===== config.mk =====
export PLATFORM = ihp-sg13g2
export DESIGN_NAME = risc8_com_uart
export DESIGN_NICKNAME = d
export VERILOG_FILES = /design/src/rtl/risc8_com_pkg.sv /design/src/rtl/com_fifo.sv /design/src/rtl/risc8_com_uart.sv
export SDC_FILE = /design/constraint.sdc
export NUM_CORES = 1
export LEC_CHECK = 0
export BUFFER_PORTS_ARGS = -buffer_cell sg13g2_buf_2
export CAP_MARGIN = 20
export CORE_MARGIN = 22
export CORE_UTILIZATION = 47
export CTS_CLUSTER_SIZE = 6
export DETAILED_ROUTE_END_ITERATION = 6
export PLACE_DENSITY = 0.65
export SYNTH_ARGS = -nofsm -noshare
export SYNTH_HDL_FRONTEND = slang
export SYNTH_HIERARCHICAL = 1
export SYNTH_SLANG_ARGS = --single-unit

===== constraint.sdc =====
create_clock -name clk -period 2.7 [get_ports clk]
set_input_delay 0.54 -clock clk [delete_from_list [all_inputs] [get_ports clk]]
set_output_delay 0.54 -clock clk [all_outputs]
set_load 0.03 [all_outputs]

===== src/rtl/risc8_com_pkg.sv =====
// Shared definitions for the risc8 com-bus UART: register offsets, STATUS bit
// positions and the engine state type used by both serial engines.
package risc8_com_pkg;

    localparam logic [7:0] COM_TXDATA   = 8'd0;
    localparam logic [7:0] COM_RXDATA   = 8'd1;
    localparam logic [7:0] COM_STATUS   = 8'd2;
    localparam logic [7:0] COM_IRQEN_WR = 8'd3;
    localparam logic [7:0] COM_IRQEN_RD = 8'd4;

    localparam int ST_RX_NEMPTY = 0;
    localparam int ST_RX_FULL   = 1;
    localparam int ST_TX_EMPTY  = 2;
    localparam int ST_TX_FULL   = 3;
    localparam int ST_TX_BUSY   = 4;
    localparam int ST_RX_OVF    = 5;
    localparam int ST_TX_OVF    = 6;
    localparam int ST_FRM_ERR   = 7;

    typedef enum logic [1:0] {IDLE, START, DATA, STOP} uart_state_t;

endpackage


===== src/rtl/com_fifo.sv =====
// Synchronous FIFO with an extra pointer bit for full/empty; push and pop in
// the same cycle are both honoured, including when full.
module com_fifo #(
    parameter int WIDTH = 8,
    parameter int DEPTH = 8
) (
    input  logic             clk,
    input  logic             rst,
    input  logic             push,
    input  logic [WIDTH-1:0] push_data,
    input  logic             pop,
    output logic [WIDTH-1:0] head,
    output logic             empty,
    output logic             full
);

    localparam int AW = $clog2(DEPTH);

    logic [AW:0]      wr_ptr;
    logic [AW:0]      rd_ptr;
    logic [WIDTH-1:0] mem [DEPTH];
    logic             do_push;
    logic             do_pop;

    assign empty   = (wr_ptr == rd_ptr);
    assign full    = (wr_ptr[AW] != rd_ptr[AW]) && (wr_ptr[AW-1:0] == rd_ptr[AW-1:0]);
    assign do_pop  = pop && !empty;
    assign do_push = push && (!full || do_pop);
    assign head    = mem[rd_ptr[AW-1:0]];

    // NOTE: sequential state is assigned with <= so every flop samples pre-edge values.
    always_ff @(posedge clk or negedge rst) begin
        if (!rst) begin
            wr_ptr <= '0;
            rd_ptr <= '0;
        end else begin
            if (do_push) wr_ptr <= wr_ptr + (AW+1)'(1);
            if (do_pop)  rd_ptr <= rd_ptr + (AW+1)'(1);
        end
    end

    // NOTE: storage has no reset; the pointers alone define which entries are valid.
    always_ff @(posedge clk) begin
        if (do_push) mem[wr_ptr[AW-1:0]] <= push_data;
    end

endmodule


===== src/rtl/risc8_com_uart.sv =====
// Memory-mapped 8N1 UART on the risc8 com bus: TX/RX FIFOs, serial engines,
// sticky error flags and a level interrupt.
module risc8_com_uart
    import risc8_com_pkg::*;
#(
    parameter logic [7:0] BASE_ADDR  = 8'h10,
    parameter int         CLK_DIV    = 434,
    parameter int         FIFO_DEPTH = 8
) (
    input  logic       clk,
    input  logic       rst,
    input  logic [7:0] com_addr,
    input  logic [7:0] com_wr,
    output logic [7:0] com_rd,
    output logic       com_interrupt,
    output logic       uart_tx,
    input  logic       uart_rx
);

    localparam logic [15:0] BIT_LAST  = 16'(CLK_DIV - 1);
    localparam logic [15:0] HALF_LAST = 16'(CLK_DIV / 2 - 1);

    logic [7:0] offset;
    logic       hit;
    logic       wr_txdata;
    logic       rd_rxdata;
    logic       rd_status;
    logic       wr_irqen;

    logic [7:0] tx_head;
    logic       tx_empty;
    logic       tx_full;
    logic       tx_pop;
    logic [7:0] rx_head;
    logic       rx_empty;
    logic       rx_full;
    logic       rx_push;

    logic       rx_ovf;
    logic       tx_ovf;
    logic       frm_err;
    logic       frm_err_set;
    logic [1:0] irq_en;
    logic [7:0] status;

    uart_state_t tx_state, tx_state_next;
    logic [15:0] tx_cnt;
    logic [2:0]  tx_bit;
    logic [7:0]  tx_shift;
    logic        tx_last;
    logic        tx_busy;

    uart_state_t rx_state, rx_state_next;
    logic [15:0] rx_cnt;
    logic [2:0]  rx_bit;
    logic [7:0]  rx_shift;
    logic        rx_sync1;
    logic        rx_sync2;
    logic        rx_prev;
    logic        rx_wait_high;
    logic        rx_sample;
    logic        rx_half;
    logic        rx_fall;

    assign offset    = com_addr - BASE_ADDR;
    assign hit       = (com_addr >= BASE_ADDR) && (offset <= COM_IRQEN_RD);
    assign wr_txdata = hit && (offset == COM_TXDATA);
    assign rd_rxdata = hit && (offset == COM_RXDATA);
    assign rd_status = hit && (offset == COM_STATUS);
    assign wr_irqen  = hit && (offset == COM_IRQEN_WR);

    com_fifo #(.WIDTH(8), .DEPTH(FIFO_DEPTH)) u_tx_fifo (
        .clk       (clk),
        .rst       (rst),
        .push      (wr_txdata),
        .push_data (com_wr),
        .pop       (tx_pop),
        .head      (tx_head),
        .empty     (tx_empty),
        .full      (tx_full)
    );

    com_fifo #(.WIDTH(8), .DEPTH(FIFO_DEPTH)) u_rx_fifo (
        .clk       (clk),
        .rst       (rst),
        .push      (rx_push),
        .push_data (rx_shift),
        .pop       (rd_rxdata),
        .head      (rx_head),
        .empty     (rx_empty),
        .full      (rx_full)
    );

    assign tx_busy = (tx_state != IDLE);

    // NOTE: every always_comb output gets a default first so no latch is inferred.
    always_comb begin
        status               = '0;
        status[ST_RX_NEMPTY] = !rx_empty;
        status[ST_RX_FULL]   = rx_full;
        status[ST_TX_EMPTY]  = tx_empty;
        status[ST_TX_FULL]   = tx_full;
        status[ST_TX_BUSY]   = tx_busy;
        status[ST_RX_OVF]    = rx_ovf;
        status[ST_TX_OVF]    = tx_ovf;
        status[ST_FRM_ERR]   = frm_err;
    end

    // Out-of-range reads drive zero so several peripherals can be OR-ed onto the bus.
    always_comb begin
        com_rd = 8'h00;
        if (hit) begin
            case (offset)
                COM_RXDATA:   com_rd = rx_empty ? 8'h00 : rx_head;
                COM_STATUS:   com_rd = status;
                COM_IRQEN_RD: com_rd = {6'b0, irq_en};
                default:      com_rd = 8'h00;
            endcase
        end
    end

    // Sticky flags: a set event in the same cycle as a STATUS read wins.
    always_ff @(posedge clk or negedge rst) begin
        if (!rst) begin
            rx_ovf        <= 1'b0;
            tx_ovf        <= 1'b0;
            frm_err       <= 1'b0;
            irq_en        <= 2'b00;
            com_interrupt <= 1'b0;
        end else begin
            if (rx_push && rx_full && !rd_rxdata) rx_ovf <= 1'b1;
            else if (rd_status)                   rx_ovf <= 1'b0;
            if (wr_txdata && tx_full && !tx_pop)  tx_ovf <= 1'b1;
            else if (rd_status)                   tx_ovf <= 1'b0;
            if (frm_err_set)                      frm_err <= 1'b1;
            else if (rd_status)                   frm_err <= 1'b0;
            if (wr_irqen) irq_en <= com_wr[1:0];
            com_interrupt <= (irq_en[0] & !rx_empty) | (irq_en[1] & tx_empty & !tx_busy);
        end
    end

    assign tx_last = (tx_cnt == BIT_LAST);

    always_ff @(posedge clk or negedge rst) begin
        if (!rst) tx_state <= IDLE;
        else      tx_state <= tx_state_next;
    end

    always_comb begin
        tx_state_next = tx_state;
        tx_pop        = 1'b0;
        case (tx_state)
            IDLE: if (!tx_empty) begin
                tx_pop        = 1'b1;
                tx_state_next = START;
            end
            START: if (tx_last) tx_state_next = DATA;
            DATA:  if (tx_last && tx_bit == 3'd7) tx_state_next = STOP;
            STOP: if (tx_last) begin
                if (!tx_empty) begin
                    tx_pop        = 1'b1;
                    tx_state_next = START;
                end else begin
                    tx_state_next = IDLE;
                end
            end
            default: tx_state_next = IDLE;
        endcase
    end

    // uart_tx is a flop with async set, so reset forces the line idle immediately.
    always_ff @(posedge clk or negedge rst) begin
        if (!rst) begin
            tx_cnt   <= '0;
            tx_bit   <= '0;
            tx_shift <= '0;
            uart_tx  <= 1'b1;
        end else if (tx_pop) begin
            tx_shift <= tx_head;
            tx_cnt   <= '0;
            uart_tx  <= 1'b0;
        end else if (tx_state != IDLE) begin
            if (tx_last) begin
                tx_cnt <= '0;
                case (tx_state)
                    START: begin
                        uart_tx  <= tx_shift[0];
                        tx_shift <= tx_shift >> 1;
                        tx_bit   <= '0;
                    end
                    DATA: begin
                        if (tx_bit == 3'd7) begin
                            uart_tx <= 1'b1;
                        end else begin
                            uart_tx  <= tx_shift[0];
                            tx_shift <= tx_shift >> 1;
                            tx_bit   <= tx_bit + 3'd1;
                        end
                    end
                    default: uart_tx <= 1'b1;
                endcase
            end else begin
                tx_cnt <= tx_cnt + 16'd1;
            end
        end
    end

    always_ff @(posedge clk or negedge rst) begin
        if (!rst) begin
            rx_sync1 <= 1'b1;
            rx_sync2 <= 1'b1;
            rx_prev  <= 1'b1;
        end else begin
            rx_sync1 <= uart_rx;
            rx_sync2 <= rx_sync1;
            rx_prev  <= rx_sync2;
        end
    end

    assign rx_fall   = rx_prev && !rx_sync2;
    assign rx_half   = (rx_cnt == HALF_LAST);
    assign rx_sample = (rx_cnt == BIT_LAST);

    always_ff @(posedge clk or negedge rst) begin
        if (!rst) rx_state <= IDLE;
        else      rx_state <= rx_state_next;
    end

    always_comb begin
        rx_state_next = rx_state;
        rx_push       = 1'b0;
        frm_err_set   = 1'b0;
        case (rx_state)
            IDLE:  if (rx_fall) rx_state_next = START;
            START: if (rx_half) rx_state_next = rx_sync2 ? IDLE : DATA;
            DATA:  if (rx_sample && rx_bit == 3'd7) rx_state_next = STOP;
            STOP: begin
                if (rx_wait_high) begin
                    if (rx_sync2) rx_state_next = IDLE;
                end else if (rx_sample) begin
                    if (rx_sync2) begin
                        rx_push       = 1'b1;
                        rx_state_next = IDLE;
                    end else begin
                        frm_err_set = 1'b1;
                    end
                end
            end
            default: rx_state_next = IDLE;
        endcase
    end

    // After a low stop bit the engine parks in STOP until the line returns high.
    always_ff @(posedge clk or negedge rst) begin
        if (!rst) begin
            rx_cnt       <= '0;
            rx_bit       <= '0;
            rx_shift     <= '0;
            rx_wait_high <= 1'b0;
        end else begin
            case (rx_state)
                IDLE: begin
                    rx_cnt       <= '0;
                    rx_wait_high <= 1'b0;
                end
                START: begin
                    rx_bit <= '0;
                    rx_cnt <= rx_half ? 16'd0 : rx_cnt + 16'd1;
                end
                DATA: begin
                    if (rx_sample) begin
                        rx_cnt   <= '0;
                        rx_shift <= {rx_sync2, rx_shift[7:1]};
                        rx_bit   <= rx_bit + 3'd1;
                    end else begin
                        rx_cnt <= rx_cnt + 16'd1;
                    end
                end
                default: begin
                    if (!rx_wait_high) begin
                        if (rx_sample) begin
                            rx_cnt <= '0;
                            if (!rx_sync2) rx_wait_high <= 1'b1;
                        end else begin
                            rx_cnt <= rx_cnt + 16'd1;
                        end
                    end
                end
            endcase
        end
    end

endmodule


==> flow_summary.toml, run 1 <==
[power_and_ir_drop]
powerDensity_nw_per_um2 = 356
peakVddDrop_mv = 5.45
leakage_nw = 1280

[finish]
n_fill_cell = 2089
diodes = 0
area_growth_syn_to_layout_pct = 16.3
nNetsFinal = 1142
layout-drive-gt1-share = 0.107
final_area_sq_um = 22800

[timing]
worst_slack_ns = 0.364
post-route-min-period_ns = 2.34
fmax_ghz = 0.428
drv_fanout = 0
slew_headroom = 0.794
fin_tns_setup_ns = 0
setup_viol = 0
fin_skew_ns = 0.00686
period_share = 0.865
finalHoldViolCount = 0
tightest_slew_ns = 0.517
rsz0062_at_grt = "false"
slew_violations = 0
fin_hold_ws_ns = 0.201

[logic_synthesis]
synthesis.area_sq_um = 19600
netlist.area_leader.share = 0.533
syn_inst = 905
avgSynthCellArea_sq_um = 21.6
synth_most_common_cell = "dfrbpq_1"
yosysSeqAreaShare = 0.533
ys_types = 42
ys_ff_latch = 213
yosys.area.top_type = "dfrbpq_1"
synth_top_flop_cell = "dfrbpq_1"
yosys_warnings = 5
yosys-top-cells-count = "213 x dfrbpq_1, 162 x mux2_1, 48 x o21ai_1"
synth.area.top_cells = "dfrbpq_1 53%, mux2_1 15%, mux4_1 6.2%"

[critical_path]
crit_type = "register to primary output"
cp_common_cell = "buf_2"
crit_path_start_kind = "register"
worst_ep_required_time_ns = 2.16
critPathSlowestCell = "mux4_1"
end_kind = "primary output"
crit_arrival_ns = 1.80
critPathMaxStageDelay_ns = 0.33
path_cells = "buf_2, buf_1, mux4_1, mux2_1, inv_1, o21ai_1, buf_2"
cp_max_fo = 8

[cts]
cts_tree = "built"
cts_root_buf = "buf_8"
ctsHoldBuffers = 0
clock_path_buffers = 3
clkSlewWorstSetupHoldPaths_ns = 0.02
cts_resized = 0
numCtsBuffers = 45
htree_levels = 3
insertion_delay_ns = 0.30
cts.sinks = 213
post_cts.repair.setup_buffers = 0

[die]
io_pins = 29
die_w_um = 248
chipHeight_um = 248
num_tap_cells = 0
initial_core_util = 0.479
dieArea_sq_um = 61600
rows = 53
core_area_sq_um = 40900

[placement]
gp_congestion = 0.470
io_buffers = 28
post-place-ws_ns = 0.361
dp_hpwl_mm = 22.9
placed_area_sq_um = 20700

[drt]
final_antenna_net_count = 0
vias = 7039
viasPerCell = 6.25
drcViolationCount = 0
dr.pass1.iters = 4
routed_wirelength_mm = 32.0
routedWlPerCell_um = 28.4
drt_first_iter_violations = 292

[worst_hold_path]
hold_path_class = "register to register"

[status]
status = "finished, final reports clean"

[grt]
grt.overflow.total = 0
grt_pass1_wl_mm = 50.3
grt_max_degree = 9
grt_pass1_vias = 7532
antenna_found_initial = 0
grt_util_all_layers = 0.0693

[flow_run]
max_cap_viol_count = 0
flip-flops by register name, indices dropped and copies added, names as in the netlist, 2 cells and up:
register          count
u_tx_fifo/rd_ptr      4
u_rx_fifo/wr_ptr      4
u_rx_fifo/mem        64
irq_en                2
rx_bit                3
rx_state              2
tx_cnt               16
tx_bit                3
rx_cnt               16
u_rx_fifo/rd_ptr      4
tx_state              2
tx_shift              8
u_tx_fifo/mem        64
rx_shift              8
u_tx_fifo/wr_ptr      4
cell families after synthesis:
group                  count (synthesis)  synth area share
AO/OA/AOI/OAI                        117            0.0622
XOR/XNOR                              31            0.0230
buffers and inverters                 90            0.0383
flip-flops                           213             0.533
multiplexers                         202             0.221
other                                  2          0.000741
AND/OR/NAND/NOR                      250             0.122
critical path, delay by kind of cell, from the launching register on:
kind | cells | cell delay [ns]
AO/OA/AOI/OAI | 1 | 0.08
multiplexers | 2 | 0.46
flip-flops | 1 | 0.22
buffers and inverters | 4 | 0.74
final cells by class:
class	count	area [sq um]	area share
Tie cell	128	929	0.0408
Timing Repair Buffer	94	744	0.0327
Sequential cell	213	10400	0.458
Clock buffer	50	2050	0.0901
Inverter	41	225	0.00988
Multi-Input combinational cell	600	8380	0.368
worst paths after layout:
check,startpoint,to,slack [ns],cells past startpoint
max in group asynchronous,rst,tx_cnt[1],1.46,4
setup reg to reg,u_tx_fifo/rd_ptr[2],u_tx_fifo/mem[3][1],0.44,12
setup / recovery,u_rx_fifo/rd_ptr[0],com_rd[6],0.36,7
hold reg to reg,rx_sync1,rx_sync2,0.20,0
min in group asynchronous,rst,rx_shift[2],0.52,1
hold / removal,rx_sync1,rx_sync2,0.20,0
routing by layer:
| layer | global-route usage | wire length, um |
|---|---|---|
| Metal4 | 0 | 448 |
| Metal3 | 0.112 | 14100 |
| Metal2 | 0.171 | 17500 |
| Metal5 | 0 | 11 |
power by group:
part / switching [mW] / internal, mW
clock network: 1.04 / 2.41
registers: 0.0347 / 4.32
logic: 0.162 / 0.139
total: 1.24 / 6.87
per-stage QoR:
step	power, mW	utilization	cells
after floorplan	4.60	-	1031
after global placement	4.68	0.507	1076
after detailed placement	4.68	0.507	1076
after CTS	8.13	0.557	1126
after global routing	8.28	0.557	1126
final	8.10	0.557	1126
layout by cell type (no fill, tap or decap), drive strengths merged, types with 11 or more instances in the layout:
cell	count
nor3	12
nor4	15
nand4	14
tiehi	128
xnor2	14
mux2	170
nand2	42
buf	144
a21o	11
mux4	32
nor2b	12
and2	21
nand3	42
a21oi	45
o21ai	48
nor2	36
inv	41
and3	11
dfrbpq	213
nand2b	18
xor2	17
(Power assumes the default switching activity.)
==> run 2, diff against run 1 <==
--- a/config.mk
+++ b/config.mk
@@ -7,6 +7,7 @@
 export LEC_CHECK = 0
 export BUFFER_PORTS_ARGS = -buffer_cell sg13g2_buf_2
 export CAP_MARGIN = 20
+export CORE_ASPECT_RATIO = 1.1
 export CORE_MARGIN = 22
 export CORE_UTILIZATION = 47
 export CTS_CLUSTER_SIZE = 6
==> flow_summary.toml, run 2 (same netlist as run 1, synthesis figures left out) <==
[placement]
dp.cells = 1078
io_buffers = 28
dp_hpwl_mm = 22.8
post-place-ws_ns = 0.369
gp_congestion = 0.483

[power_and_ir_drop]
powerDensity_nw_per_um2 = 356
leakage_nw = 1290
peakVddDrop_mv = 5.72
finalPower_mw = 8.11

[critical_path]
crit_path_start_kind = "register"
crit_type = "register to primary output"
cp_max_fo = 8
crit_arrival_ns = 1.81
end_kind = "primary output"
rr_startpoint = "u_tx_fifo/rd_ptr[2]"
critical_path.startpoint = "u_rx_fifo/rd_ptr[0]"
worst_ep_required_time_ns = 2.16

[drt]
routedWlPerCell_um = 28.2
routed_wirelength_mm = 31.8
dr.pass1.iters = 4
drcViolationCount = 0
viasPerCell = 6.27
final_antenna_net_count = 0
vias = 7067
drt_first_iter_violations = 274

[timing]
drv_fanout = 0
tightest_slew_ns = 0.548
fmax_ghz = 0.425
worst_slack_ns = 0.347
slew_headroom = 0.782
setup_viol = 0
period_share = 0.872
fin_skew_ns = 0.00742
finalHoldViolCount = 0
fin_tns_setup_ns = 0
post-route-min-period_ns = 2.35
rsz0062_at_grt = "false"
slew_violations = 0

[grt]
grt_pass1_vias = 7565
grt_util_all_layers = 0.0693
antenna_found_initial = 0
grt_max_degree = 9
grt.overflow.total = 0
grt_pass1_wl_mm = 50.5

[finish]
seqCellArea_sq_um = 10400
n_fill_cell = 2126
multi_input_area_sq_um = 8380
layout-drive-gt1-share = 0.105
fin_util = 0.554
final_common_cell = "dfrbpq_1"
final_cell_mix = "213 x dfrbpq_1, 162 x mux2_1, 128 x tiehi"
area_growth_syn_to_layout_pct = 16.3
final_cells = 1128
nNetsFinal = 1144
diodes = 0

[die]
initial_core_util = 0.476
rows = 56
core_area_sq_um = 41200
die_w_um = 239
io_pins = 29
dieArea_sq_um = 61600
chipHeight_um = 258
num_tap_cells = 0

[cts]
htree_levels = 3
clkSlewWorstSetupHoldPaths_ns = 0.02
clock_path_buffers = 3
cts_root_buf = "buf_8"
cts_tree = "built"
post_cts.repair.setup_buffers = 0
ctsHoldBuffers = 0
cts.sinks = 213
insertion_delay_ns = 0.30
numCtsBuffers = 45
cts_resized = 0

[worst_hold_path]
hold_path_class = "register to register"
hold_start = "rx_sync1"

[status]
status = "finished, final reports clean"

[flow_run]
max_cap_viol_count = 0
[run 2: cell types whose count changed in the layout (fill, tap and decap cells not counted), sizes merged]
cell / delta
buf: +2
[run 2: final timing paths]
check	slack, ns	cells after the start	to
max in group asynchronous	1.58	4	rx_sync1
min in group asynchronous	0.49	1	rx_cnt[15]
worst max-delay path	0.35	7	com_rd[3]
worst min register to register	0.20	0	rx_sync2
worst max register to register	0.48	10	u_tx_fifo/mem[1][1]
worst min-delay path	0.20	0	rx_sync2
[run 2: final cells by class]
type                       count  area share
clock buffer                  50      0.0900
sequential                   213       0.458
timing repair buffer          96      0.0332
inverter                      41     0.00988
multi-input combinational    600       0.368
tie                          128      0.0408
[run 2: worst max-delay path: stages, from the launching register on]
cell	delay, ns
dfrbpq_1	0.32
buf_2	0.27
buf_1	0.25
mux4_1	0.31
mux2_1	0.13
inv_1	0.03
o21ai_1	0.07
buf_2	0.12
[run 2: layer usage]
layer,up-vias,wire length [um],GRT usage
Metal5,-,0,0
Metal4,0,478,0.000433
Metal3,90,14500,0.112
Metal2,3193,16800,0.172
Metal1,3784,-,-
[run 2: power by group]
group          internal (mW)  switching, mW  total (mW)
combinational          0.138          0.161       0.299
sequential              4.32         0.0340        4.35
clock                   2.41           1.05        3.46
total                   6.87           1.24        8.11
[run 2: through the flow]
step | instance area (sq um) | hold slack, ns
final | 22800 | 0.196
after detailed placement | 20700 | 0.187
after floorplan | 20500 | 0.184
after global routing | 22800 | 0.203
after global placement | 20700 | 0.196
after CTS | 22800 | 0.198
==> run 3, diff against run 2 <==
--- a/config.mk
+++ b/config.mk
@@ -12,7 +12,7 @@
 export CORE_UTILIZATION = 47
 export CTS_CLUSTER_SIZE = 6
 export DETAILED_ROUTE_END_ITERATION = 6
-export PLACE_DENSITY = 0.65
+export PLACE_DENSITY = 0.7
 export SYNTH_ARGS = -nofsm -noshare
 export SYNTH_HDL_FRONTEND = slang
 export SYNTH_HIERARCHICAL = 1
==> flow_summary.toml, run 3 (same netlist as run 1, synthesis figures left out) <==
[timing]
drv_fanout = 0
rsz0062_at_grt = "false"
post-route-min-period_ns = 2.31
fin_tns_setup_ns = 0
slew_headroom = 0.780
setup_viol = 0
finalHoldViolCount = 0
fin_skew_ns = 0.00700
tightest_slew_ns = 0.552
slew_violations = 0
period_share = 0.854
fmax_ghz = 0.434

[cts]
clkSlewWorstSetupHoldPaths_ns = 0.02
clock_path_buffers = 3
htree_levels = 3
insertion_delay_ns = 0.30
cts_resized = 0
numCtsBuffers = 45
cts.sinks = 213
ctsHoldBuffers = 0
cts_tree = "built"
cts_root_buf = "buf_8"
post_cts.repair.setup_buffers = 0

[die]
dieArea_sq_um = 61600
initial_core_util = 0.476
chipHeight_um = 258
core_area_sq_um = 41200
num_tap_cells = 0
die_w_um = 239
io_pins = 29
rows = 56

[finish]
diodes = 0
final_common_cell = "dfrbpq_1"
layout-drive-gt1-share = 0.104
nNetsFinal = 1140
n_fill_cell = 2082
area_growth_syn_to_layout_pct = 16.2
fin_util = 0.553
final_cell_mix = "213 x dfrbpq_1, 162 x mux2_1, 128 x tiehi"

[placement]
io_buffers = 28
dp_hpwl_mm = 22.5
gp_congestion = 0.481

[critical_path]
end_kind = "register"
cp_common_cell = "and2_1"
worst_ep_required_time_ns = 2.88
rr_startpoint = "u_tx_fifo/rd_ptr[1]"
critPathMaxStageDelay_ns = 0.39
r2r_cells = 10
critPathBufInv = 1
crit_type = "register to register"
cp_max_fo = 8
crit_arrival_ns = 2.49
r2r_end = "u_tx_fifo/mem[1][1]"
path_cells = "xnor2_1, and3_1, and2_1, nor2_1, nand3_1, and2_1, inv_2, nor4_1, a21o_1, mux2_1"
ff2ff_setup_slack_ns = 0.39
crit_path_start_kind = "register"
cp.depth = 10
critPathTopFamily = "simple AND/OR/NAND/NOR gates"
critPathSlowestCell = "a21o_1"

[grt]
grt_max_degree = 9
grt_pass1_vias = 7494
grt_util_all_layers = 0.0677
grt.overflow.total = 0
antenna_found_initial = 0
grt_pass1_wl_mm = 49.5

[worst_hold_path]
hold_path_class = "register to register"
hold_start = "rx_sync1"
hold_depth = 0
min_to = "rx_sync2"

[drt]
drt_first_iter_violations = 376
routedWlPerCell_um = 27.9
final_antenna_net_count = 0
dr.pass1.iters = 4
viasPerCell = 6.36
drcViolationCount = 0
vias = 7148
routed_wirelength_mm = 31.4

[power_and_ir_drop]
leakage_nw = 1310
peakVddDrop_mv = 5.32
powerDensity_nw_per_um2 = 356

[status]
status = "finished, final reports clean"

[flow_run]
max_cap_viol_count = 0
==> run 3: through the flow <==
| stage | setup WS [ns] | total power, mW | hold slack (ns) | area (sq um) | cells |
|---|---|---|---|---|---|
| global placement | 0.414 | 4.68 | 0.197 | 20700 | 1074 |
| global route | 0.220 | 8.29 | 0.215 | 22700 | 1124 |
| floorplan | 0.581 | 4.60 | 0.184 | 20500 | 1031 |
| CTS | 0.353 | 8.14 | 0.210 | 22700 | 1124 |
| finish | 0.394 | 8.10 | 0.203 | 22700 | 1124 |
| detailed placement | 0.385 | 4.68 | 0.192 | 20700 | 1074 |
==> run 3: worst max path at each step <==
stage / start / to / slack (ns)
after floorplan: com_addr[6] / com_rd[0] / 0.58
after global placement: u_tx_fifo/rd_ptr[1] / u_tx_fifo/mem[1][6] / 0.41
after detailed placement: u_tx_fifo/rd_ptr[1] / u_tx_fifo/mem[1][5] / 0.38
after CTS: u_tx_fifo/rd_ptr[1] / u_tx_fifo/mem[1][6] / 0.35
after global routing: u_tx_fifo/rd_ptr[1] / u_tx_fifo/mem[1][5] / 0.22
final: u_tx_fifo/rd_ptr[1] / u_tx_fifo/mem[1][1] / 0.39
==> run 3: layer usage <==
layer | routed length (um) | global-route usage | up-vias
Metal1 | - | - | 3772
Metal2 | 16900 | 0.170 | 3290
Metal3 | 14000 | 0.108 | 86
Metal4 | 420 | 0 | 0
Metal5 | 0 | 0 | -
==> run 3: area by class of cell <==
class	count	area, sq um	share of cell area
inverters	41	225	0.00989
flip-flops and latches	213	10400	0.459
multi-input cells	600	8380	0.369
tie cells	128	929	0.0408
repair buffers	92	724	0.0318
clock buffers	50	2050	0.0901
==> run 3: report_power, final <==
| group | total (mW) | internal (mW) | switching [mW] |
|---|---|---|---|
| Clock | 3.45 | 2.41 | 1.04 |
| Combinational | 0.303 | 0.138 | 0.164 |
| Sequential | 4.35 | 4.32 | 0.0302 |
| Total | 8.10 | 6.87 | 1.23 |
